[src/rtl/probe_detector_mc_if.sv]
// Bus bundle for the multi-channel probe detector: run control, probe inputs,
// trigger output and the valid/ready result channel.
interface probe_detector_mc_if #(
    parameter int unsigned NUM_CH    = 4,
    parameter int unsigned CNT_WIDTH = 16
);
    logic                          start;
    logic                          continuous;
    logic                          abort;
    logic [CNT_WIDTH-1:0]          aver_time;
    logic [NUM_CH-1:0]             probe_signal_in;
    logic                          trigger_data_out;
    logic                          busy;
    logic                          result_valid;
    logic                          result_ready;
    logic [NUM_CH*CNT_WIDTH-1:0]   result_data;
    logic                          result_overrun;

    // Environment side: drives control, probes and result acceptance
    modport master (
        output start, continuous, abort, aver_time, probe_signal_in, result_ready,
        input  trigger_data_out, busy, result_valid, result_data, result_overrun
    );

    // Detector side
    modport slave (
        input  start, continuous, abort, aver_time, probe_signal_in, result_ready,
        output trigger_data_out, busy, result_valid, result_data, result_overrun
    );
endinterface

[src/rtl/probe_detector_mc.sv]
// Multi-channel probe detector: fires a trigger per trial, waits a settle
// window, samples synchronized probe bits into saturating hit counters and
// publishes the per-channel counts through a valid/ready result register.
module probe_detector_mc #(
    parameter int unsigned NUM_CH        = 4,
    parameter int unsigned CNT_WIDTH     = 16,
    parameter int unsigned SETTLE_CYCLES = 2,
    parameter int unsigned SYNC_STAGES   = 2
) (
    input  logic                shifting_clk,
    input  logic                shifting_rst,
    probe_detector_mc_if.slave  bus
);
    localparam int unsigned SW = 4;
    localparam logic [CNT_WIDTH-1:0] CNT_MAX = '1;

    typedef enum logic [2:0] {
        IDLE   = 3'd0,
        TRIG   = 3'd1,
        SETTLE = 3'd2,
        SAMPLE = 3'd3,
        CHECK  = 3'd4,
        DONE   = 3'd5
    } state_t;

    state_t                      state_q;
    logic [NUM_CH-1:0]           sync_q [SYNC_STAGES];
    logic [CNT_WIDTH-1:0]        trial_q;
    logic [SW-1:0]               settle_q;
    logic [CNT_WIDTH-1:0]        hit_q [NUM_CH];
    logic [CNT_WIDTH-1:0]        hit_d [NUM_CH];
    logic                        trig_q;
    logic                        busy_q;
    logic                        valid_q;
    logic                        overrun_q;
    logic [NUM_CH*CNT_WIDTH-1:0] data_q;
    logic [NUM_CH-1:0]           sync_c;
    logic                        hs_c;

    assign sync_c = sync_q[SYNC_STAGES-1];
    assign hs_c   = valid_q & bus.result_ready;

    // Per-channel synchronizer chain; the only consumer of the raw probe pins
    always_ff @(posedge shifting_clk) begin
        if (shifting_rst) begin
            for (int s = 0; s < int'(SYNC_STAGES); s++) sync_q[s] <= '0;
        end else begin
            sync_q[0] <= bus.probe_signal_in;
            for (int s = 1; s < int'(SYNC_STAGES); s++) sync_q[s] <= sync_q[s-1];
        end
    end

    // Saturating increment of each hit counter by its synchronized probe bit
    always_comb begin
        for (int c = 0; c < int'(NUM_CH); c++) begin
            hit_d[c] = hit_q[c];
            if (sync_c[c] && (hit_q[c] != CNT_MAX)) hit_d[c] = hit_q[c] + CNT_WIDTH'(1);
        end
    end

    // Run sequencer with registered trigger/busy and the result channel
    always_ff @(posedge shifting_clk) begin
        if (shifting_rst) begin
            state_q   <= IDLE;
            trial_q   <= '0;
            settle_q  <= '0;
            trig_q    <= 1'b0;
            busy_q    <= 1'b0;
            valid_q   <= 1'b0;
            overrun_q <= 1'b0;
            data_q    <= '0;
            for (int c = 0; c < int'(NUM_CH); c++) hit_q[c] <= '0;
        end else begin
            trig_q <= 1'b0;
            if (hs_c) begin
                valid_q   <= 1'b0;
                overrun_q <= 1'b0;
            end
            if (bus.abort && (state_q != IDLE)) begin
                state_q <= IDLE;
                busy_q  <= 1'b0;
            end else begin
                case (state_q)
                    IDLE: begin
                        if (!bus.abort && (bus.start || bus.continuous)) begin
                            trial_q <= (bus.aver_time == '0) ? CNT_WIDTH'(1) : bus.aver_time;
                            for (int c = 0; c < int'(NUM_CH); c++) hit_q[c] <= '0;
                            state_q <= TRIG;
                            trig_q  <= 1'b1;
                            busy_q  <= 1'b1;
                        end
                    end
                    TRIG: begin
                        settle_q <= SW'(SETTLE_CYCLES - 1);
                        state_q  <= SETTLE;
                    end
                    SETTLE: begin
                        if (settle_q == '0) state_q <= SAMPLE;
                        else                settle_q <= settle_q - SW'(1);
                    end
                    SAMPLE: begin
                        hit_q   <= hit_d;
                        trial_q <= trial_q - CNT_WIDTH'(1);
                        state_q <= CHECK;
                    end
                    CHECK: begin
                        if (trial_q == '0) begin
                            state_q <= DONE;
                        end else begin
                            state_q <= TRIG;
                            trig_q  <= 1'b1;
                        end
                    end
                    DONE: begin
                        for (int c = 0; c < int'(NUM_CH); c++)
                            data_q[c*CNT_WIDTH +: CNT_WIDTH] <= hit_q[c];
                        valid_q <= 1'b1;
                        // A pending, unaccepted result is being replaced
                        if (valid_q && !bus.result_ready) overrun_q <= 1'b1;
                        state_q <= IDLE;
                        busy_q  <= 1'b0;
                    end
                    default: begin
                        state_q <= IDLE;
                        busy_q  <= 1'b0;
                    end
                endcase
            end
        end
    end

    assign bus.trigger_data_out = trig_q;
    assign bus.busy             = busy_q;
    assign bus.result_valid     = valid_q;
    assign bus.result_data      = data_q;
    assign bus.result_overrun   = overrun_q;

endmodule

[src/flat_wrapper.sv]
// flat-port wrapper written by rule: the top's interface ports become plain ports
module probe_detector_mc_flat 
#(
    parameter int unsigned NUM_CH        = 4,
    parameter int unsigned CNT_WIDTH     = 16,
    parameter int unsigned SETTLE_CYCLES = 2,
    parameter int unsigned SYNC_STAGES   = 2
)
  (shifting_clk, shifting_rst, bus_start, bus_continuous, bus_abort, bus_aver_time, bus_probe_signal_in, bus_result_ready, bus_trigger_data_out, bus_busy, bus_result_valid, bus_result_data, bus_result_overrun);
  probe_detector_mc_if #(.NUM_CH(NUM_CH), .CNT_WIDTH(CNT_WIDTH)) bus_i ();
  input  logic shifting_clk;
  input  logic shifting_rst;
  input wire logic [$bits(bus_i.start)-1:0] bus_start;
  input wire logic [$bits(bus_i.continuous)-1:0] bus_continuous;
  input wire logic [$bits(bus_i.abort)-1:0] bus_abort;
  input wire logic [$bits(bus_i.aver_time)-1:0] bus_aver_time;
  input wire logic [$bits(bus_i.probe_signal_in)-1:0] bus_probe_signal_in;
  input wire logic [$bits(bus_i.result_ready)-1:0] bus_result_ready;
  output wire logic [$bits(bus_i.trigger_data_out)-1:0] bus_trigger_data_out;
  output wire logic [$bits(bus_i.busy)-1:0] bus_busy;
  output wire logic [$bits(bus_i.result_valid)-1:0] bus_result_valid;
  output wire logic [$bits(bus_i.result_data)-1:0] bus_result_data;
  output wire logic [$bits(bus_i.result_overrun)-1:0] bus_result_overrun;
  assign bus_i.start = bus_start;
  assign bus_i.continuous = bus_continuous;
  assign bus_i.abort = bus_abort;
  assign bus_i.aver_time = bus_aver_time;
  assign bus_i.probe_signal_in = bus_probe_signal_in;
  assign bus_i.result_ready = bus_result_ready;
  assign bus_trigger_data_out = bus_i.trigger_data_out;
  assign bus_busy = bus_i.busy;
  assign bus_result_valid = bus_i.result_valid;
  assign bus_result_data = bus_i.result_data;
  assign bus_result_overrun = bus_i.result_overrun;
  probe_detector_mc #(.NUM_CH(NUM_CH), .CNT_WIDTH(CNT_WIDTH), .SETTLE_CYCLES(SETTLE_CYCLES), .SYNC_STAGES(SYNC_STAGES)) u_core (.shifting_clk(shifting_clk), .shifting_rst(shifting_rst), .bus(bus_i));
endmodule
[config.mk]
export PLATFORM = asap7
export DESIGN_NAME = probe_detector_mc_flat
export DESIGN_NICKNAME = d
export VERILOG_FILES = /design/src/rtl/probe_detector_mc_if.sv /design/src/rtl/probe_detector_mc.sv /design/src/flat_wrapper.sv
export SDC_FILE = /design/constraint.sdc
export NUM_CORES = 1
export LEC_CHECK = 0
export BUFFER_PORTS_ARGS = -buffer_cell BUFx2_ASAP7_75t_R
export CAP_MARGIN = 25
export CORE_UTILIZATION = 35
export CORNER = BC
export DETAILED_ROUTE_END_ITERATION = 7
export GPL_ROUTABILITY_DRIVEN = 0
export GPL_TIMING_DRIVEN = 0
export HOLD_SLACK_MARGIN = 5.0
export PLACE_DENSITY = 0.57
export RECOVER_POWER = 50
export SYNTH_ARGS = -nofsm -noshare
export SYNTH_HDL_FRONTEND = slang
export SYNTH_SLANG_ARGS = --single-unit
[constraint.sdc]
# times in ps, capacitances in fF
create_clock -name shifting_clk -period 486 [get_ports shifting_clk]
set_input_delay 48.6 -clock shifting_clk [delete_from_list [all_inputs] [get_ports shifting_clk]]
set_output_delay 48.6 -clock shifting_clk [all_outputs]
set_load 10 [all_outputs]
==> metrics, run 1 <==
status completed; Yosys warning count 1; commonest non-fill, non-tap cells in the layout BUFx2, DFFHQNx1, INVx1, OA211x2, NAND2x1; clock skew 5.01 ps; Filler cells 1799; antenna cells 0; Pleak 96.6 nW; CP required 542 ps; nets 1165; area of the multi-input gates 66.0 um2; Synth Register Bits 163; antenna viol nets, final 0; final count of negative-setup-slack endpoints 0; Post-Route WL 3.16 mm; cell count after synthesis 1018; # rows 70; M4 WL post-DR 216 um; Clock Sinks 163; Clk Latency, worst-skew pair 66 ps; gr ovfl total 0; drt drc 0; Inserted Clock Buffers 17; DR vias 9733; total die area 442 um2; element type at the critical path end flip-flop; DR WL M3 1.52 mm; syn_nets 1044; fmax 3970 MHz; Total GRT Usage 0.0868; critical path cell sequence BUFx3, INVx3, OR4x1, BUFx2, NAND2x1, BUFx2, AND3x1, AO32x1; maxcap violations 0; Max Slew Vio Count 0; IR drop worst, VDD 2620 uV; Netlist Area Pre-Place 127 um2; IO Port Bufs 92; sequential area share after synthesis 0.375; syn_area_per_cell 0.125 um2; Reg clk slew, reported paths 14 ps; Hold WC Path Type input port to flip-flop; hpwl dp 2.27 mm; fraction of the cycle the final worst path needs 0.518; most used cell, CP BUFx2; DRT Pass-1 Iters 4; M2 wire length 1.36 mm; RSZ-0062 raised after global routing false; Layout Cells excl Fill 1292; initial DRC count 246; global-route wire length before repair 4.73 mm; largest net degree at the start of global routing 17; crit path max fanout 10; crit start category flip-flop; WL/cell 2.45 um; Worst Max-Slew Pin Slew 94.2 ps; Post-CTS Setup Inserts 0; critical path data arrival time 307 ps; Ports 94; clk root buf BUFx4; CTS tree built; Critical Path Slowest Stage Cell DFFHQNx1; height of the die 21.0 um; Unique masters post-synth 39; pwr/cell area 8180 mW/mm2; vias in the first global route 8547; placed cell count 1250; die width 21.0 um; fin util 0.404; Synth-to-Final Area Change 14.2%; Fin. Hold Viols 0; most common cell after layout, fill and taps aside BUFx2; Sequential Area 47.5 um2; critical path's largest stage delay 36 ps; share of layout cells above drive strength 1 0.369; setup TNS 0 ps; core area 358 um2; number of vias per cell 7.53; Worst slew margin 0.706; H-tree levels 4; Tmin final 252 ps; kind of critical path flip-flop to flip-flop; Initial Util 0.354; Max Root-Sink Buffers 2
timing repair:
item	4_1_cts	5_1_grt
hold endpoints to repair	8	2
resized for setup	0	0
endpoints found under the setup margin	0	0
hold buffers	8	2
critical path, delay by kind of cell (launching register included):
family	cells	cell delay, ps
AOI/OAI and AO/OA	1	21
DFF	1	36
and+or+nand+nor	3	86
buffers and inverters	4	94
logic make-up after synthesis:
family,after synthesis,synth area share
AND/OR/NAND/NOR,352,0.260
buffers and inverters,232,0.105
AO/OA/AOI/OAI,269,0.258
flip-flops,163,0.375
XOR/XNOR,2,0.00253
area by class of cell:
type                            count  share of cell area
Buffer                             86              0.0461
Clock buffer                       24              0.0394
Timing Repair Buffer              102              0.0513
Tap cell                          140              0.0282
Clock inverter                      8             0.00705
Inverter                          146              0.0443
Sequential cell                   163               0.328
Multi-Input combinational cell    623               0.456
where the power goes:
group / internal, mW / total [mW] / leakage [nW] / switching (mW)
Clock: 0.349 / 0.571 / 6.23 / 0.223
Sequential: 0.512 / 0.517 / 26.8 / 0.00501
Combinational: 0.0395 / 0.0964 / 63.5 / 0.0568
Total: 0.900 / 1.18 / 96.6 / 0.285
sequential cells by signal, summed over array words and instances (netlist names):
name	cells
u_core.bus.busy	1
u_core.bus.result_data	64
u_core.bus.result_overrun	1
u_core.bus.result_valid	1
u_core.bus.trigger_data_out	1
u_core.hit_q	64
u_core.settle_q	4
u_core.state_q	3
u_core.sync_q	8
u_core.trial_q	16
per-stage QoR:
step                worst slack [ps]  power (mW)  area, um2  hold slack (ps)
floorplan                        262       0.608        127             32.8
global placement                 233       0.628        138             33.0
detailed placement               236       0.628        138             33.1
CTS                              240        1.19        145             5.05
global route                     227        1.21        145             5.64
finish                           234        1.18        145             8.52
cell usage after synthesis (all sizes together):
library cell,count,area (um2)
AND2,37,3.24
AND3,23,2.01
AND4,16,1.63
AND5,8,0.933
AO21,41,3.59
AO211,1,0.233
AO22,7,0.933
AO221,8,1.17
AO31,1,0.233
AO32,17,1.98
AO33,4,0.583
AOI21,13,1.52
AOI211,12,2.10
AOI22,1,0.146
AOI221,4,0.816
BUF,86,6.85
DFFHQN,163,47.5
INV,146,6.42
NAND2,87,7.61
NAND3,2,0.321
NOR2,41,3.59
NOR3,9,1.57
OA21,28,2.86
OA211,90,10.5
OA31,6,1.31
OAI21,16,1.87
OAI22,20,2.92
OR2,33,2.89
OR3,58,5.07
OR4,25,2.55
OR5,13,1.52
XNOR2,1,0.160
XOR2,1,0.160
routing by layer:
| metal | up-vias | GRT usage | part of all wire |
|---|---|---|---|
| M5 | 2 | 0.0183 | 0.021 |
| M2 | 5369 | 0.213 | 0.43 |
| M7 | - | 0 | 0 |
| M4 | 80 | 0.0199 | 0.068 |
| M3 | 494 | 0.171 | 0.48 |
| M1 | 3788 | - | - |
| M6 | 0 | 0 | 0 |
final timing paths:
| path | start | to | slack (ps) | depth (start not counted) |
|---|---|---|---|---|
| worst max-delay path | u_core.state_q[2] | u_core.hit_q[63] | 234 | 8 |
| worst min-delay path | bus_result_ready | u_core.bus.result_overrun | 9 | 3 |
| worst max register to register | u_core.state_q[2] | u_core.hit_q[63] | 234 | 8 |
| worst min register to register | u_core.sync_q[0][2] | u_core.sync_q[0][6] | 33 | 1 |
(Power assumes the default switching activity.)
==> inputs of run 2 (changes only) <==
- PLACE_DENSITY: 0.57 -> 0.59
- clock period: 486 -> 210 ps (I/O delays scaled with it)
==> run 2 against run 1 <==
  * The run now ends with negative setup slack unresolved
  * Non-clock buffer count grew 110
  * Maximum frequency up 15%
  * Clock skew shrank 0.38 ps
  * Critical path type unchanged
  * Largest cell class unchanged
==> metrics, run 2 (synthesized netlist as in run 1, its figures left out) <==
Total GRT Usage 0.0895 (+0.00269); maxcap violations 0 (unchanged); Reg clk slew, reported paths 15 ps (about the same); CTS tree built; Tmin final 218 ps (-33.6 ps); clk root buf BUFx4; placed cell count 1250 (unchanged); Worst slew margin 0.826 (+0.121); Placed Area 138 um2 (+0.11%); critical path's largest stage delay 46 ps (+10 ps); worst setup margin -8.16 ps (-242 ps); Filler cells 1820 (+1.2%); Hold WC Path Type input port to flip-flop; DR vias 10269 (+5.5%); # rows 70 (unchanged); design area 156 um2 (+7.9%); pwr/cell area 18100 mW/mm2 (+120%); share of layout cells above drive strength 1 0.447 (+0.0784); antenna cells 0 (unchanged); status complete, but fails checks; critical path cell sequence OR4x1, OR5x1, BUFx6f, OA31x2, BUFx6f, OA211x2, OAI22x1; crit path capture u_core.hit_q[39]; Reg-to-Reg Start u_core.hit_q[33]; Layout Cells excl Fill 1403 (+8.6%); Clk Latency, worst-skew pair 65 ps (about the same); core area 358 um2 (unchanged); Post-Route WL 3.29 mm (+4.1%); clock skew 4.62 ps (-0.384 ps); Initial Util 0.354 (unchanged); drt drc 0 (unchanged); kind of critical path flip-flop to flip-flop; Critical Path Slowest Stage Cell DFFHQNx1; height of the die 21.0 um (unchanged); Inserted Clock Buffers 17 (unchanged); Reg2Reg Capture Point u_core.hit_q[39]; number of vias per cell 7.32 (-2.8%); Worst Max-Slew Pin Slew 55.6 ps (-38.6 ps); R2R Setup Slk -8 ps (-242 ps); Fin. Hold Viols 0 (unchanged); final count of negative-setup-slack endpoints 16 (+16); M4 WL post-DR 264 um (+22%); global-route wire length before repair 4.93 mm (+4.3%); total die area 442 um2 (unchanged); RSZ-0062 raised after global routing true; Max Root-Sink Buffers 2 (unchanged); crit path max fanout 7 (-3); element type at the critical path end flip-flop; IR drop worst, VDD 7230 uV (+180%); die width 21.0 um (unchanged); Place WS -30.5 ps (-266 ps); most used cell, CP BUFx6f; setup TNS -60.7 ps (-60.7 ps); fraction of the cycle the final worst path needs 1.04 (+0.521); fin util 0.436 (+0.0319); largest net degree at the start of global routing 17 (unchanged); Worst setup startpoint u_core.hit_q[33]; initial DRC count 216 (-12%); most common cell after layout, fill and taps aside BUFx2; M2 wire length 1.35 mm (-0.59%); Fin Hold WS 8.95 ps (+0.429 ps); DR WL M3 1.59 mm (+4.4%); R2R depth 7 (-1); Clock Sinks 163 (unchanged); Ports 94 (unchanged); IO Port Bufs 92 (unchanged); DRT Pass-1 Iters 4 (unchanged); Pleak 112 nW (+16%); gr ovfl total 0 (unchanged); H-tree levels 4 (unchanged); CP required 263 ps (-279 ps); antenna viol nets, final 0 (unchanged); fmax 4580 MHz (+15%); commonest non-fill, non-tap cells in the layout BUFx2, DFFHQNx1, INVx1, OA211x2, NAND2x1; Max Slew Vio Count 0 (unchanged); crit start category flip-flop; hpwl dp 2.26 mm (-0.73%); Synth-to-Final Area Change 23.2%; violated checks negative setup slack; WL/cell 2.34 um (-4.2%); Overall Power 2.83 mW (+140%); nets 1276 (+9.5%); vias in the first global route 9224 (+7.9%); critical path data arrival time 271 ps (-37 ps)
run 2: what timing repair did:
action,in CTS,in global routing
hold endpoints to repair,25,0
setup buffers,36,24
setup endpoints to repair,132,106
gates resized for setup,55,34
hold buffers,60,0
cloned,3,3
pin swaps,18,25
run 2: cell type report:
class | count | area (um2) | area share
Inverter | 146 | 6.43 | 0.0411
Tap cell | 140 | 4.08 | 0.0261
Clock inverter | 5 | 0.437 | 0.00280
Buffer | 81 | 7.46 | 0.0478
Sequential cell | 163 | 47.7 | 0.305
Multi-Input combinational cell | 624 | 66.9 | 0.428
Clock buffer | 27 | 6.33 | 0.0405
Timing Repair Buffer | 217 | 16.9 | 0.108
run 2: power breakdown:
group	total (mW)	leakage [nW]	internal (mW)	switching (mW)
clock	1.36	6.49	0.873	0.491
sequential	1.20	27.4	1.19	0.0123
combinational	0.268	77.6	0.126	0.142
total	2.83	112	2.18	0.645
run 2: how the worst min path moves through the flow:
stage	from	to	slack, ps	depth (start not counted)
floorplan	bus_abort	u_core.bus.trigger_data_out	17	1
global placement	u_core.sync_q[0][3]	u_core.sync_q[0][7]	33	1
detailed placement	u_core.sync_q[0][3]	u_core.sync_q[0][7]	33	1
CTS	bus_aver_time[1]	u_core.trial_q[0]	5	5
global route	bus_aver_time[3]	u_core.trial_q[3]	6	6
finish	bus_aver_time[1]	u_core.trial_q[0]	9	5
run 2: critical path, delay by kind of cell, from the launching register on:
family | cells | cell delay [ps]
buffers and inverters | 2 | 34
flip-flops | 1 | 46
AND/OR/NAND/NOR | 2 | 69
AO/OA/AOI/OAI | 3 | 54
run 2: layer usage:
layer / part of all wire / up-vias / GRT usage
M5: 0.026 / 2 / 0.0233
M3: 0.48 / 546 / 0.181
M2: 0.41 / 5616 / 0.208
M4: 0.080 / 92 / 0.0227
M7: 0.0012 / - / 0
M1: - / 4011 / -
M6: 0 / 2 / 0
==> inputs of run 3 (changes only) <==
- CORE_UTILIZATION: 35 -> 54
- PLACE_DENSITY: 0.59 -> 0.81
- clock period: 210 -> 195 ps (I/O delays scaled with it)
==> run 3 against run 2 <==
  * The flow still finishes with violations (negative setup slack)
  * Clock power fell by 6%
  * Via count is 9.5% higher
  * Power rose by 2.1%
  * Die area decreased by 32%
  * Cell area up 5.4%
  * Hold slack lost 4.2 ps
  * Register-to-register slack got worse by 17 ps
  * Clock skew is 0.62 ps higher
  * Core utilization up 28 points
  * Combinational power increased by 19%
  * Sequential cell count stayed put
  * Non-clock buffer count increased by 58
  * Critical path type unchanged
==> metrics, run 3 (synthesized netlist as in run 1, its figures left out) <==
critical path's largest stage delay 39 ps (-7 ps); height of the die 17.3 um (-18%); Hold WC Path Type input port to flip-flop; clock skew 5.25 ps (+0.622 ps); commonest non-fill, non-tap cells in the layout BUFx2, DFFHQNx1, INVx1, BUFx3, OA211x2; Max Slew Vio Count 0 (unchanged); largest net degree at the start of global routing 17 (unchanged); DR WL M3 1.72 mm (+8.3%); vias in the first global route 9759 (+5.8%); Critical Path Slowest Stage Cell DFFHQNx1; pwr/cell area 17500 mW/mm2 (-3.2%); crit start category flip-flop; initial DRC count 308 (+43%); setup TNS -1111 ps (-1050 ps); most common cell after layout, fill and taps aside BUFx2; IO Port Bufs 92 (unchanged); Clk Latency, worst-skew pair 65 ps (about the same); nets 1334 (+4.5%); Initial Util 0.549 (+0.195); total die area 300 um2 (-32%); critical path data arrival time 279 ps (+8 ps); # rows 56 (-20%); Tmin final 220 ps (+1.51 ps); hpwl dp 1.99 mm (-12%); number of vias per cell 7.85 (+7.2%); Worst Max-Slew Pin Slew 55.6 ps (+0.0734 ps); maxcap violations 0 (unchanged); most used cell, CP BUFx6f; fmax 4550 MHz (-0.69%); M4 WL post-DR 486 um (+84%); Cell Int Power 2.19 mW (+0.12%); Max Root-Sink Buffers 2 (unchanged); RSZ-0062 raised after global routing true; Ports 94 (unchanged); IR drop worst, VDD 9460 uV (+31%); global-route wire length before repair 4.83 mm (-2.1%); Synth-to-Final Area Change 29.9%; Inserted Clock Buffers 17 (unchanged); element type at the critical path end flip-flop; register share of total power 0.447 (+0.024); WL/cell 2.38 um (+1.4%); crit path max fanout 9 (+2); kind of critical path flip-flop to flip-flop; Total GRT Usage 0.123 (+0.0337); combinational power share 0.110 (+0.015); DRT Pass-1 Iters 4 (unchanged); H-tree levels 4 (unchanged); Clock Sinks 163 (unchanged); Fin. Hold Viols 0 (unchanged); net switching power 0.701 mW (+8.7%); Filler cells 965 (-47%); violated checks negative setup slack; fraction of the cycle the final worst path needs 1.13 (+0.0876); clk root buf BUFx4; Fin Hold WS 4.78 ps (-4.17 ps); gr ovfl total 0 (unchanged); final count of negative-setup-slack endpoints 80 (+64); drt drc 0 (unchanged); Reg clk slew, reported paths 13 ps (about the same); Pleak 127 nW (+14%); Post-Route WL 3.41 mm (+3.6%); M2 wire length 1.09 mm (-19%); core area 231 um2 (-35%); status complete, but fails checks; critical path cell sequence BUFx6f, BUFx6f, NAND3x2, OR3x2, AO22x2, BUFx6f, OR3x1, OA211x2; Clock Power Share 0.443 (-0.039); Worst slew margin 0.826 (about the same); die width 17.3 um (-18%); share of layout cells above drive strength 1 0.479 (+0.0318); DR vias 11247 (+9.5%); CTS tree built; Switching Share 0.243 (+0.0148); antenna viol nets, final 0 (unchanged); CP required 254 ps (-9 ps); worst setup margin -24.7 ps (-16.5 ps); antenna cells 0 (unchanged)
## run 3: cell count changes in the layout (fill, tap and decap cells not counted), moves of 3 or more
| cell | before | now |
|---|---|---|
| AND2x2 | 35 | 32 |
| BUFx3 | 74 | 105 |
| AND2x4 | 2 | 5 |
| BUFx4f | 6 | 9 |
| BUFx2 | 202 | 181 |
| BUFx12f | 0 | 9 |
| INVx5 | 1 | 4 |
| BUFx24 | 5 | 1 |
| BUFx6f | 19 | 56 |
## run 3: timing repair
| item | in CTS | in global routing |
|---|---|---|
| pin swaps | 43 | 64 |
| setup buffers | 69 | 48 |
| cloned | 6 | 7 |
| gates resized for setup | 78 | 95 |
| hold buffers | 56 | 2 |
| setup endpoints to repair | 130 | 136 |
| hold endpoints to repair | 25 | 2 |
## run 3: area by class of cell
type | count | area (um2) | area share
buffer | 78 | 9.37 | 0.0569
inverter | 146 | 6.50 | 0.0395
multi-input combinational | 624 | 67.7 | 0.411
timing repair buffer | 278 | 24.2 | 0.147
clock inverter | 6 | 0.816 | 0.00496
sequential | 163 | 47.7 | 0.290
tap | 112 | 3.27 | 0.0198
clock buffer | 26 | 5.16 | 0.0313
## run 3: final timing paths
path,from,end,slack [ps],depth (start not counted)
worst max-delay path,u_core.state_q[2],u_core.hit_q[43],-25,8
worst max register to register,u_core.state_q[2],u_core.hit_q[43],-25,8
worst min-delay path,bus_aver_time[3],u_core.trial_q[0],5,5
worst min register to register,u_core.sync_q[0][1],u_core.sync_q[0][5],32,1
## run 3: critical path, delay by kind of cell, from the launching register on
| family | cells | cell delay (ps) |
|---|---|---|
| compound gates | 2 | 57 |
| buf+inv | 3 | 47 |
| flops | 1 | 39 |
| simple gates | 3 | 65 |
## run 3: metal layers
layer | track usage | vias up
M1 | - | 4126
M6 | 0 | 0
M2 | 0.274 | 5893
M5 | 0.0201 | 2
M7 | 0 | -
M3 | 0.264 | 1067
M4 | 0.0378 | 159
## run 3: power groups by stage
stage	clock (mW)	sequential [mW]	combinational (mW)
final	1.28	1.29	0.318
after global placement	0	1.33	0.234
after global routing	1.31	1.29	0.324
after detailed placement	0	1.33	0.235
after floorplan	0	1.33	0.192
after CTS	1.28	1.29	0.284
## run 3: per-stage QoR
step	util	total power [mW]	cell area, um2	instances	setup WS, ps
after floorplan	-	1.52	128	1018	-26.1
after global placement	0.597	1.57	138	1222	-38.9
after detailed placement	0.597	1.57	138	1222	-39.2
after CTS	0.679	2.85	157	1384	-21.1
after global routing	0.713	2.93	165	1433	-29.0
final	0.713	2.89	165	1433	-24.7
